--- src/rtl/alu_pkg.sv ---
// alu_pkg: unit codes, ALU function codes and sequencer state shared by ALU clients
package alu_pkg;
    localparam logic [1:0] UNIT_ARITH = 2'b00;
    localparam logic [1:0] UNIT_LOGIC = 2'b01;
    localparam logic [1:0] UNIT_CMP   = 2'b10;
    localparam logic [1:0] UNIT_SHIFT = 2'b11;
    localparam logic [3:0] FUN_ADD  = 4'b0000;
    localparam logic [3:0] FUN_SUB  = 4'b0001;
    localparam logic [3:0] FUN_AND  = 4'b0100;
    localparam logic [3:0] FUN_OR   = 4'b0101;
    localparam logic [3:0] FUN_NAND = 4'b0110;
    localparam logic [3:0] FUN_NOR  = 4'b0111;
    localparam logic [3:0] FUN_CMP  = 4'b1000;
    localparam logic [3:0] FUN_SHL  = 4'b1100;
    typedef enum logic [1:0] {S_IDLE, S_WAIT, S_RESP} seq_state_e;
endpackage

--- src/rtl/alu_result_mux.sv ---
// alu_result_mux: picks data, carry and valid flag of the ALU unit named by unit_i
module alu_result_mux
    import alu_pkg::*;
#(
    parameter int OUT_WIDTH = 16
) (
    input  logic [1:0]           unit_i,
    input  logic [OUT_WIDTH-1:0] arith_out_i,
    input  logic [OUT_WIDTH-1:0] logic_out_i,
    input  logic [3:0]           cmp_out_i,
    input  logic [OUT_WIDTH-1:0] shift_out_i,
    input  logic                 carry_i,
    input  logic                 arith_flag_i,
    input  logic                 logic_flag_i,
    input  logic                 cmp_flag_i,
    input  logic                 shift_flag_i,
    output logic [OUT_WIDTH-1:0] data_o,
    output logic                 carry_o,
    output logic                 flag_o
);
    always_comb begin
        data_o  = unit_i == UNIT_ARITH ? arith_out_i :
                  unit_i == UNIT_LOGIC ? logic_out_i :
                  unit_i == UNIT_CMP   ? OUT_WIDTH'(cmp_out_i) : shift_out_i;
        carry_o = unit_i == UNIT_ARITH && carry_i;
        flag_o  = unit_i == UNIT_ARITH ? arith_flag_i :
                  unit_i == UNIT_LOGIC ? logic_flag_i :
                  unit_i == UNIT_CMP   ? cmp_flag_i : shift_flag_i;
    end
endmodule

--- src/rtl/alu_op_sequencer.sv ---
// alu_op_sequencer: one-at-a-time request/response front end that waits the fixed ALU latency
module alu_op_sequencer
    import alu_pkg::*;
#(
    parameter int IN_WIDTH  = 8,
    parameter int OUT_WIDTH = 16,
    parameter int ALU_LAT   = 2
) (
    input  logic                 CLK,
    input  logic                 RST,
    input  logic                 req_valid,
    output logic                 req_ready,
    input  logic [IN_WIDTH-1:0]  req_a,
    input  logic [IN_WIDTH-1:0]  req_b,
    input  logic [3:0]           req_fun,
    output logic                 rsp_valid,
    input  logic                 rsp_ready,
    output logic [OUT_WIDTH-1:0] rsp_data,
    output logic                 rsp_carry,
    output logic [1:0]           rsp_unit,
    output logic                 rsp_err,
    output logic [IN_WIDTH-1:0]  alu_a,
    output logic [IN_WIDTH-1:0]  alu_b,
    output logic [3:0]           alu_fun,
    input  logic [OUT_WIDTH-1:0] alu_arith_out,
    input  logic [OUT_WIDTH-1:0] alu_logic_out,
    input  logic [OUT_WIDTH-1:0] alu_shift_out,
    input  logic [3:0]           alu_cmp_out,
    input  logic                 alu_carry_out,
    input  logic                 alu_arith_flag,
    input  logic                 alu_logic_flag,
    input  logic                 alu_cmp_flag,
    input  logic                 alu_shift_flag
);
    localparam int CW = $clog2(ALU_LAT + 1);
    seq_state_e state_q, state_d;
    logic [CW-1:0] cnt_q, cnt_d;
    logic [IN_WIDTH-1:0] a_q, a_d, b_q, b_d;
    logic [3:0] fun_q, fun_d;
    logic [OUT_WIDTH-1:0] data_q, data_d, mux_data;
    logic carry_q, carry_d, err_q, err_d, mux_carry, mux_flag;
    logic [1:0] unit_q, unit_d;

    alu_result_mux #(.OUT_WIDTH(OUT_WIDTH)) u_mux (
        .unit_i      (fun_q[3:2]),
        .arith_out_i (alu_arith_out),
        .logic_out_i (alu_logic_out),
        .cmp_out_i   (alu_cmp_out),
        .shift_out_i (alu_shift_out),
        .carry_i     (alu_carry_out),
        .arith_flag_i(alu_arith_flag),
        .logic_flag_i(alu_logic_flag),
        .cmp_flag_i  (alu_cmp_flag),
        .shift_flag_i(alu_shift_flag),
        .data_o      (mux_data),
        .carry_o     (mux_carry),
        .flag_o      (mux_flag)
    );

    always_comb begin
        state_d = state_q;
        cnt_d   = cnt_q;
        a_d     = a_q;
        b_d     = b_q;
        fun_d   = fun_q;
        data_d  = data_q;
        carry_d = carry_q;
        unit_d  = unit_q;
        err_d   = err_q;
        case (state_q)
            S_IDLE: if (req_valid) begin
                a_d     = req_a;
                b_d     = req_b;
                fun_d   = req_fun;
                cnt_d   = CW'(ALU_LAT);
                state_d = S_WAIT;
            end
            // capture lands on a fixed cycle, so earlier flags on the same unit never matter
            S_WAIT: if (cnt_q == '0) begin
                data_d  = mux_data;
                carry_d = mux_carry;
                err_d   = ~mux_flag;
                unit_d  = fun_q[3:2];
                state_d = S_RESP;
            end else begin
                cnt_d = cnt_q - CW'(1);
            end
            S_RESP: state_d = rsp_ready ? S_IDLE : S_RESP;
            default: state_d = S_IDLE;
        endcase
    end

    always_ff @(posedge CLK) begin
        if (!RST) begin
            state_q <= S_IDLE;
            cnt_q   <= '0;
            a_q     <= '0;
            b_q     <= '0;
            fun_q   <= '0;
            data_q  <= '0;
            carry_q <= 1'b0;
            unit_q  <= '0;
            err_q   <= 1'b0;
        end else begin
            state_q <= state_d;
            cnt_q   <= cnt_d;
            a_q     <= a_d;
            b_q     <= b_d;
            fun_q   <= fun_d;
            data_q  <= data_d;
            carry_q <= carry_d;
            unit_q  <= unit_d;
            err_q   <= err_d;
        end
    end

    assign req_ready = state_q == S_IDLE;
    assign rsp_valid = state_q == S_RESP;
    assign rsp_data  = data_q;
    assign rsp_carry = carry_q;
    assign rsp_unit  = unit_q;
    assign rsp_err   = err_q;
    assign alu_a     = a_q;
    assign alu_b     = b_q;
    assign alu_fun   = fun_q;
endmodule

--- config.mk ---
export PLATFORM = ihp-sg13g2
export DESIGN_NAME = alu_op_sequencer
export DESIGN_NICKNAME = d
export VERILOG_FILES = /design/src/rtl/alu_pkg.sv /design/src/rtl/alu_result_mux.sv /design/src/rtl/alu_op_sequencer.sv
export SDC_FILE = /design/constraint.sdc
export NUM_CORES = 1
export LEC_CHECK = 0
export BUFFER_PORTS_ARGS = -buffer_cell sg13g2_buf_2
export CORE_MARGIN = 30
export CORE_UTILIZATION = 44
export CTS_BUF_LIST = sg13g2_buf_4
export DETAILED_ROUTE_END_ITERATION = 10
export PLACE_DENSITY = 0.83
export SKIP_CTS_REPAIR_TIMING = 1
export SYNTH_ARGS = -nofsm -noshare
export SYNTH_HDL_FRONTEND = slang
export SYNTH_SLANG_ARGS = --single-unit
export TNS_END_PERCENT = 1
--- constraint.sdc ---
create_clock -name CLK -period 0.9 [get_ports CLK]
set_input_delay 0.135 -clock CLK [delete_from_list [all_inputs] [get_ports CLK]]
set_output_delay 0.135 -clock CLK [all_outputs]
set_load 0.02 [all_outputs]
==> reports/metrics.csv, run 1 <==
metric,value,unit
design.core.area,9160,sq um
yosysTopAreaCell,dfrbpq_1,
die_h,158,microns
hold_slack,0.0770,ns
yosys.cell_types.count,24,
max-clock-path-buffers,2,
relSlewSlack,0.931,
avgRoutedWirePerCell,27.8,microns
synthSimpleGateAreaFrac,0.139,
dieArea,24900,sq um
critPathTopFamily,buffers and inverters,
grt_pass1_wl,16800,microns
finalHoldViolCount,0,
io_buffers,122,
grt_pass1_vias,2300,
synth_ff_type,dfrbpq_1,
dpl_worst_slack,0.0178,ns
synth_seq_cells,44,
max_stage_delay,0.20,ns
antenna_found_initial,0,
htree_num_levels,3,
synth_compound_area_frac,0.181,
clkSlewWorstSetupHoldPaths,0.05,ns
seq_area_frac_synth,0.514,
fmax,1.12,GHz
cts_root_buffer,buf_4,
r2r_setup_slack,0.01,ns
worst-path-stages,4,
worstRegToRegCells,6,
criticalPathCategory,reg -> out,
syn_to_final_growth,47.9,%
powerDensity,774,nW/um^2
fin_nets,511,
grtUsageTotal,0.0641,
crit_chain,"nor2_2, buf_2, buf_8, buf_8",
fin_skew,0.00478,ns
first_pass_iters,4,
fin_setup_tns,0,ns
drive_above_1_share,0.439,
end_kind,output pin,
synth_xor_xnor_area_share,0,
yosysMostFrequentCell,dfrbpq_1,
arrival,0.76,ns
grt_max_degree,9,
cp_max_fo,4,
syn_area,4200,sq um
synth_top_cell_area_share,0.514,
ant_nets,0,
crit_start,state_q[0],
rows,25,
drv_fanout,0,
rsz0062_at_grt,true,
drc,0,
finalWirelength,12100,microns
die_x,158,microns
cts_sinks,44,
initial_core_util,0.458,
num_io_pins,123,
crit_top_cell,buf_8,
antennaDiodeCount,0,
avgViaCountPerCell,5.17,
postPlaceCellArea,5850,sq um
yosysWarnings,1,
final_core_util,0.677,
finalPower,4.80,mW
fin_ws,0.00480,ns
synth_comb_area_leader,compound AO/OA/AOI/OAI gates,
setup_viol,0,
final_max_slew_viol_count,0,
placed_cells,411,
ys_top_cells_by_count,"44 x dfrbpq_1, 22 x a21oi_1, 22 x nand2_1",
worstMarginPinSlew,0.174,ns
peakVddDrop,10800,uV
dpl.hpwl,10200,microns
nFillCells,464,
min_path_cells,3,
slowest_stage,dfrbpq_2,
reg2reg_from,state_q[0],
synth_mux_area_frac,0.102,
netlist_instances,222,
period_share,0.995,
hp-class,in -> reg,
final_cell_count_no_fill,435,
synth.avg_cell_area,18.9,sq um
cp_data_required_time,0.76,ns
synthTopCellsByArea,"dfrbpq_1 51%, a21oi_2 6.6%, mux2_1 5.6%",
critPathBufInv,3,
vias,2247,
drt_iter0_drc,135,
min_from,req_b[5],
overflow,0,
insertion_delay,0.23,ns
tapCellCount,0,
tritoncts,built,
status,"complete, no violations",
startpoint_type,flop,
design_area,6210,sq um
min_period,0.895,ns
gp_congestion,0.583,
drv_cap,0,
p_leak,227,nW
numCtsBuffers,9,
==> path summary, 6_finish.rpt <==
path,end
worst min register to register,alu_b[4]
worst min-delay path,alu_b[5]
worst max register to register,alu_a[7]
worst max-delay path,req_ready
==> registers in the layout (all words and copies together), names as in the netlist <==
signal / flops
cnt_q: 2
alu_fun: 4
state_q: 2
rsp_err: 1
alu_a: 8
rsp_unit: 2
rsp_carry: 1
alu_b: 8
rsp_data: 16
==> cells in the final DEF (no fill, tap or decap), types with 2 or more instances in the layout <==
| cell type | n |
|---|---|
| nor2b_2 | 2 |
| nand3_1 | 21 |
| o21ai_1 | 17 |
| nand2_2 | 6 |
| nand2_1 | 22 |
| tiehi | 44 |
| a21oi_1 | 22 |
| nor2_1 | 3 |
| inv_1 | 10 |
| mux2_1 | 13 |
| buf_1 | 24 |
| buf_4 | 12 |
| dfrbpq_2 | 3 |
| buf_8 | 15 |
| buf_2 | 131 |
| dfrbpq_1 | 41 |
| and2_1 | 3 |
| a22oi_1 | 12 |
| nand2b_1 | 6 |
| a21oi_2 | 19 |
| mux4_1 | 5 |
==> power breakdown <==
group          switching, mW  internal, mW
Combinational          0.515         0.541
Clock                  0.442         0.391
Sequential            0.0585          2.85
Total                   1.02          3.79
==> metal layers <==
| layer | share of wire | wire length, microns | vias up | global-route usage |
|---|---|---|---|---|
| Metal1 | - | - | 1212 | - |
| Metal2 | 0.60 | 7230 | 967 | 0.183 |
| Metal3 | 0.36 | 4390 | 68 | 0.0849 |
| Metal4 | 0.038 | 457 | 0 | 0 |
| Metal5 | 0 | 0 | - | 0 |
==> area by class of cell <==
| cell class | count | area [sq um] | area share |
|---|---|---|---|
| flip-flops and latches | 44 | 2160 | 0.348 |
| inverters | 3 | 16.3 | 0.00263 |
| tie cells | 44 | 319 | 0.0514 |
| repair buffers | 173 | 1760 | 0.284 |
| multi-input cells | 155 | 1780 | 0.287 |
| clock buffers | 9 | 131 | 0.0210 |
| clock inverters | 7 | 38.1 | 0.00614 |
==> cell families (layout without fill, tap and decap cells) <==
group / Yosys count / in the layout
buf+inv: 22 / 192
mux: 18 / 18
other cells: 1 / 44
compound gates: 70 / 70
flops: 44 / 44
simple gates: 67 / 67
==> tightest hold or removal path: stages <==
cell,delay [ns]
buf_2,0.06
nand3_1,0.03
a21oi_1,0.05
Power figures use the tool's default switching activity.
==> run 2: changes to the inputs <==
Settings changed: CORE_MARGIN 30 to 20.
==> run 2 against run 1 <==
Net effect: the run now ends with setup timing unresolved; count of clock-buffer cells in the layout unchanged; cell area down 1.8%; non-clock buffer count down 10; clock skew about the same; clock power up 1%; power down 0.51%; flip-flop and latch count unchanged; largest cell class unchanged; highest routed layer unchanged.
==> reports/metrics.csv, run 2 (same netlist as run 1, synthesis figures left out) <==
metric,value,unit,change
cp_max_fo,8,,+4
startpoint_type,flop,,
die_h,138,microns,-13%
powerDensity,783,nW/um^2,+1.3%
p_leak,235,nW,+3.7%
nFillCells,472,,+1.7%
drv_cap,0,,unchanged
cts_sinks,44,,unchanged
grtUsageTotal,0.0770,,+0.0129
setup_viol,13,,+13
grt_pass1_vias,2318,,+0.78%
period_share,1.05,,+0.0515
largest_reg_flops,16,,unchanged
clkSlewWorstSetupHoldPaths,0.05,ns,about the same
htree_num_levels,3,,unchanged
worstMarginPinSlew,0.174,ns,+0.000705 ns
finalHoldViolCount,0,,unchanged
end_kind,flop,,
dpl.hpwl,8970,microns,-12%
drive_above_1_share,0.438,,-0.00143
criticalPathCategory,reg -> reg,,
rsz0062_at_grt,true,,
insertion_delay,0.23,ns,about the same
overflow,0,,unchanged
tritoncts,built,,
drv_fanout,0,,unchanged
antennaDiodeCount,0,,unchanged
numCtsBuffers,9,,unchanged
design_area,6100,sq um,-1.8%
rows,25,,unchanged
min_period,0.942,ns,+0.0464 ns
use_metal2,0.219,,+0.0359
postPlaceCellArea,5830,sq um,-0.34%
num_io_pins,123,,unchanged
finalWirelength,10700,microns,-11%
die_x,138,microns,-13%
ant_nets,0,,unchanged
arrival,1.06,ns,+0.30 ns
fin_nets,501,,-2.0%
antenna_found_initial,0,,unchanged
initial_core_util,0.456,,-0.00226
design.core.area,9210,sq um,+0.50%
cts_root_buffer,buf_4,,
gp_congestion,0.575,,-1.3%
max-clock-path-buffers,2,,unchanged
metal4_usage,0,,unchanged
violations,setup timing,,
tapCellCount,0,,unchanged
busiest_layer,Metal2,,
fmax,1.06,GHz,-4.9%
fin_skew,0.00512,ns,+0.000340 ns
final_cell_count_no_fill,425,,-2.3%
syn_to_final_growth,45.3,%,
first_pass_iters,4,,unchanged
cp_data_required_time,1.01,ns,+0.25 ns
fin_ws,-0.0416,ns,-0.0464 ns
final_common_cell,buf_2,,
peakVddDrop,8640,uV,-20%
vias,2160,,-3.9%
dieArea,19000,sq um,-24%
placed_cells,407,,-0.97%
relSlewSlack,0.930,,about the same
grt_pass1_wl,15900,microns,-5.4%
final_max_slew_viol_count,0,,unchanged
avgRoutedWirePerCell,25.2,microns,-9.3%
drt_iter0_drc,120,,-11%
gr-usage-metal3,0.104,,+0.0190
hp-class,in -> reg,,
avgViaCountPerCell,5.08,,-1.6%
status,"complete, but fails checks",,
fin_setup_tns,-0.225,ns,-0.225 ns
grt_max_degree,9,,unchanged
final_cell_mix,"127 x buf_2, 44 x tiehi, 41 x dfrbpq_1, 22 x nand2_1",,
drc,0,,unchanged
finalPower,4.78,mW,-0.51%
io_buffers,122,,unchanged
## run 2: cell count changes in the layout (fill, tap and decap cells not counted)
cell     change
nor2b_1      +2
buf_8        -3
buf_2        -4
a21oi_1      -1
nor2b_2      -2
buf_1        -6
buf_4        +3
a21oi_2      +1
## run 2: final cells by class
cell class / instances / area (sq um) / area share
flip-flops and latches: 44 / 2160 / 0.354
repair buffers: 163 / 1650 / 0.271
clock buffers: 9 / 131 / 0.0214
tie cells: 44 / 319 / 0.0524
inverters: 3 / 16.3 / 0.00268
clock inverters: 7 / 38.1 / 0.00625
multi-input cells: 155 / 1780 / 0.292
## run 2: final timing paths
check | startpoint | depth (start not counted) | slack [ns] | end
max reg2reg | cnt_q[1] | 6 | -0.04 | rsp_unit[1]
min reg2reg | alu_b[4] | 2 | 0.30 | alu_b[4]
min | req_a[5] | 3 | 0.08 | alu_a[5]
max | cnt_q[1] | 6 | -0.04 | rsp_unit[1]
## run 2: critical path, cell delays in order, from the launching register on
cell,delay [ns]
dfrbpq_1,0.19
nand2b_2,0.12
nor3_2,0.10
buf_4,0.15
buf_1,0.11
nand2b_1,0.10
a21oi_2,0.06
## run 2: through the flow
| stage | utilization | setup WS [ns] | hold WS, ns |
|---|---|---|---|
| 3_5_place_dp | 0.633 | -0.0323 | 0.290 |
| 2_1_floorplan | - | 0.00576 | 0.243 |
| 3_3_place_gp | 0.633 | -0.0373 | 0.285 |
| 4_1_cts | 0.651 | -0.154 | 0.0698 |
| 5_1_grt | 0.662 | -0.0817 | 0.0568 |
| 6_report | 0.662 | -0.0416 | 0.0782 |
## run 2: power breakdown
group / internal (mW) / switching, mW
Combinational: 0.519 / 0.499
Sequential: 2.85 / 0.0623
Clock: 0.391 / 0.452
## run 2: metal layers
metal	vias up	wire [microns]
Metal5	-	0
Metal1	1188	-
Metal3	26	4120
Metal4	0	123
Metal2	946	6460
==> run 3: changes to the inputs <==
Settings changed: PLACE_DENSITY 0.83 to 0.79.
==> run 3 against run 2 <==
Net effect: non-clock buffer count up 4; sequential share of layout area about the same; sequential power about the same; register-to-register slack better by 0.04 ns; combinational power about the same; power down 0.61%; critical path type unchanged; worst hold slack worse by 0.0055 ns; the run still ends with setup timing unresolved.
==> reports/metrics.csv, run 3 (same netlist as run 1, synthesis figures left out) <==
metric,value,unit,change
insertion_delay,0.23,ns,about the same
first_pass_iters,4,,unchanged
cp_data_required_time,1.00,ns,about the same
max-clock-path-buffers,2,,unchanged
cts_sinks,44,,unchanged
largest_reg_flops,16,,unchanged
relSlewSlack,0.923,,-0.00792
numCtsBuffers,9,,unchanged
syn_to_final_growth,45.2,%,about the same
power_frac_comb,0.213,,about the same
fin_setup_tns,-0.00267,ns,+0.222 ns
die_x,138,microns,unchanged
cp_max_fo,7,,-1
worstMarginPinSlew,0.194,ns,+0.0199 ns
final_core_util,0.662,,about the same
final_cell_mix,"131 x buf_2, 44 x tiehi, 41 x dfrbpq_1, 22 x nand2_1, 22 x a21oi_1",,
drc,0,,unchanged
tritoncts,built,,
rows,25,,unchanged
peakVddDrop,5560,uV,-36%
violations,setup timing,,
htree_num_levels,3,,unchanged
p_leak,234,nW,-0.53%
overflow,0,,unchanged
pwr-share-clk,0.173,,-0.003
vias,2177,,+0.79%
ant_nets,0,,unchanged
drv_fanout,0,,unchanged
final_common_cell,buf_2,,
design.core.area,9210,sq um,unchanged
grtUsageTotal,0.0757,,-0.00127
internal_power,3.75,mW,-0.36%
fin_skew,0.00727,ns,+0.00214 ns
metal4WireLength,131,microns,+6.5%
antennaDiodeCount,0,,unchanged
rsz0062_at_grt,true,,
fin_ws,-0.00267,ns,+0.0389 ns
hp-class,in -> reg,,
grt_pass1_wl,15800,microns,-0.59%
dr_wl_metal3,3960,microns,-3.9%
finalWirelength,10800,microns,+0.70%
drv_cap,0,,unchanged
top_layer_used,Metal4,,
pwr-share-seq,0.614,,+0.004
arrival,1.01,ns,-0.05 ns
antenna_found_initial,0,,unchanged
cts_root_buffer,buf_4,,
gp_congestion,0.576,,about the same
powerDensity,779,nW/um^2,-0.55%
finalHoldViolCount,0,,unchanged
power.switching,0.998,mW,-1.5%
min_period,0.903,ns,-0.0389 ns
final_max_slew_viol_count,0,,unchanged
fmax,1.11,GHz,+4.3%
io_buffers,122,,unchanged
setup_viol,1,,-12
wl_metal2,6690,microns,+3.5%
startpoint_type,flop,,
end_kind,flop,,
dpl.hpwl,9090,microns,+1.4%
clkSlewWorstSetupHoldPaths,0.05,ns,about the same
dpl_worst_slack,-0.0508,ns,-0.0185 ns
die_h,138,microns,unchanged
max_stage_delay,0.18,ns,about the same
criticalPathCategory,reg -> reg,,
period_share,1.00,,-0.0433
dieArea,19000,sq um,unchanged
slowest_stage,dfrbpq_1,,
drt_iter0_drc,138,,+15%
tapCellCount,0,,unchanged
hold_slack,0.0727,ns,-0.00548 ns
status,"complete, but fails checks",,
avgRoutedWirePerCell,25.3,microns,+0.46%
avgViaCountPerCell,5.11,,+0.55%
initial_core_util,0.456,,unchanged
drive_above_1_share,0.444,,+0.00601
num_io_pins,123,,unchanged
netSwitchingFraction,0.210,,-0.00197
r2r_setup_slack,-0.003,ns,+0.04 ns
crit_chain,"nand2b_2, nor3_2, buf_2, buf_8, o21ai_1, a21oi_2",,
grt_max_degree,9,,unchanged
fin_nets,505,,+0.80%
grt_pass1_vias,2253,,-2.8%
==> run 3: area by class of cell <==
class	instances	area [sq um]
fill	480	3110
sequential	44	2160
multi-input combinational	155	1770
timing repair buffer	167	1670
tie	44	319
clock buffer	9	131
clock inverter	4	21.8
inverter	3	16.3
==> run 3: path summary, 6_finish.rpt <==
path             from           to  depth (start not counted)
max          cnt_q[1]  rsp_data[6]                          6
max reg2reg  cnt_q[1]  rsp_data[6]                          6
min reg2reg  alu_b[4]     alu_b[4]                          2
min          req_a[1]     alu_a[1]                          3
==> run 3: layer usage <==
layer | vias to the layer above | GRT usage
Metal5 | - | 0
Metal4 | 0 | 0
Metal3 | 20 | 0.0979
Metal2 | 965 | 0.221
Metal1 | 1192 | -
==> run 3: stage by stage <==
step / instance area (sq um) / power (mW) / instances
floorplan: 4520 / 3.49 / 265
global placement: 5800 / 3.85 / 407
detailed placement: 5800 / 3.88 / 407
CTS: 5950 / 4.69 / 420
global route: 6090 / 4.93 / 426
finish: 6090 / 4.75 / 426
==> run 3: power by group through the flow <==
stage                     combinational [mW]  clock, mW  sequential [mW]
after floorplan                        0.473          0             3.02
after global placement                 0.911          0             2.94
after detailed placement               0.935          0             2.95
after CTS                              0.937      0.841             2.91
after global routing                    1.09      0.913             2.92
final                                   1.01      0.821             2.91
==> run 3: critical path: cells and delay by family, from the launching register on <==
| kind | cells | cell delay [ns] |
|---|---|---|
| AND/OR/NAND/NOR | 2 | 0.24 |
| buffers and inverters | 2 | 0.23 |
| flip-flops | 1 | 0.18 |
| AO/OA/AOI/OAI | 2 | 0.14 |
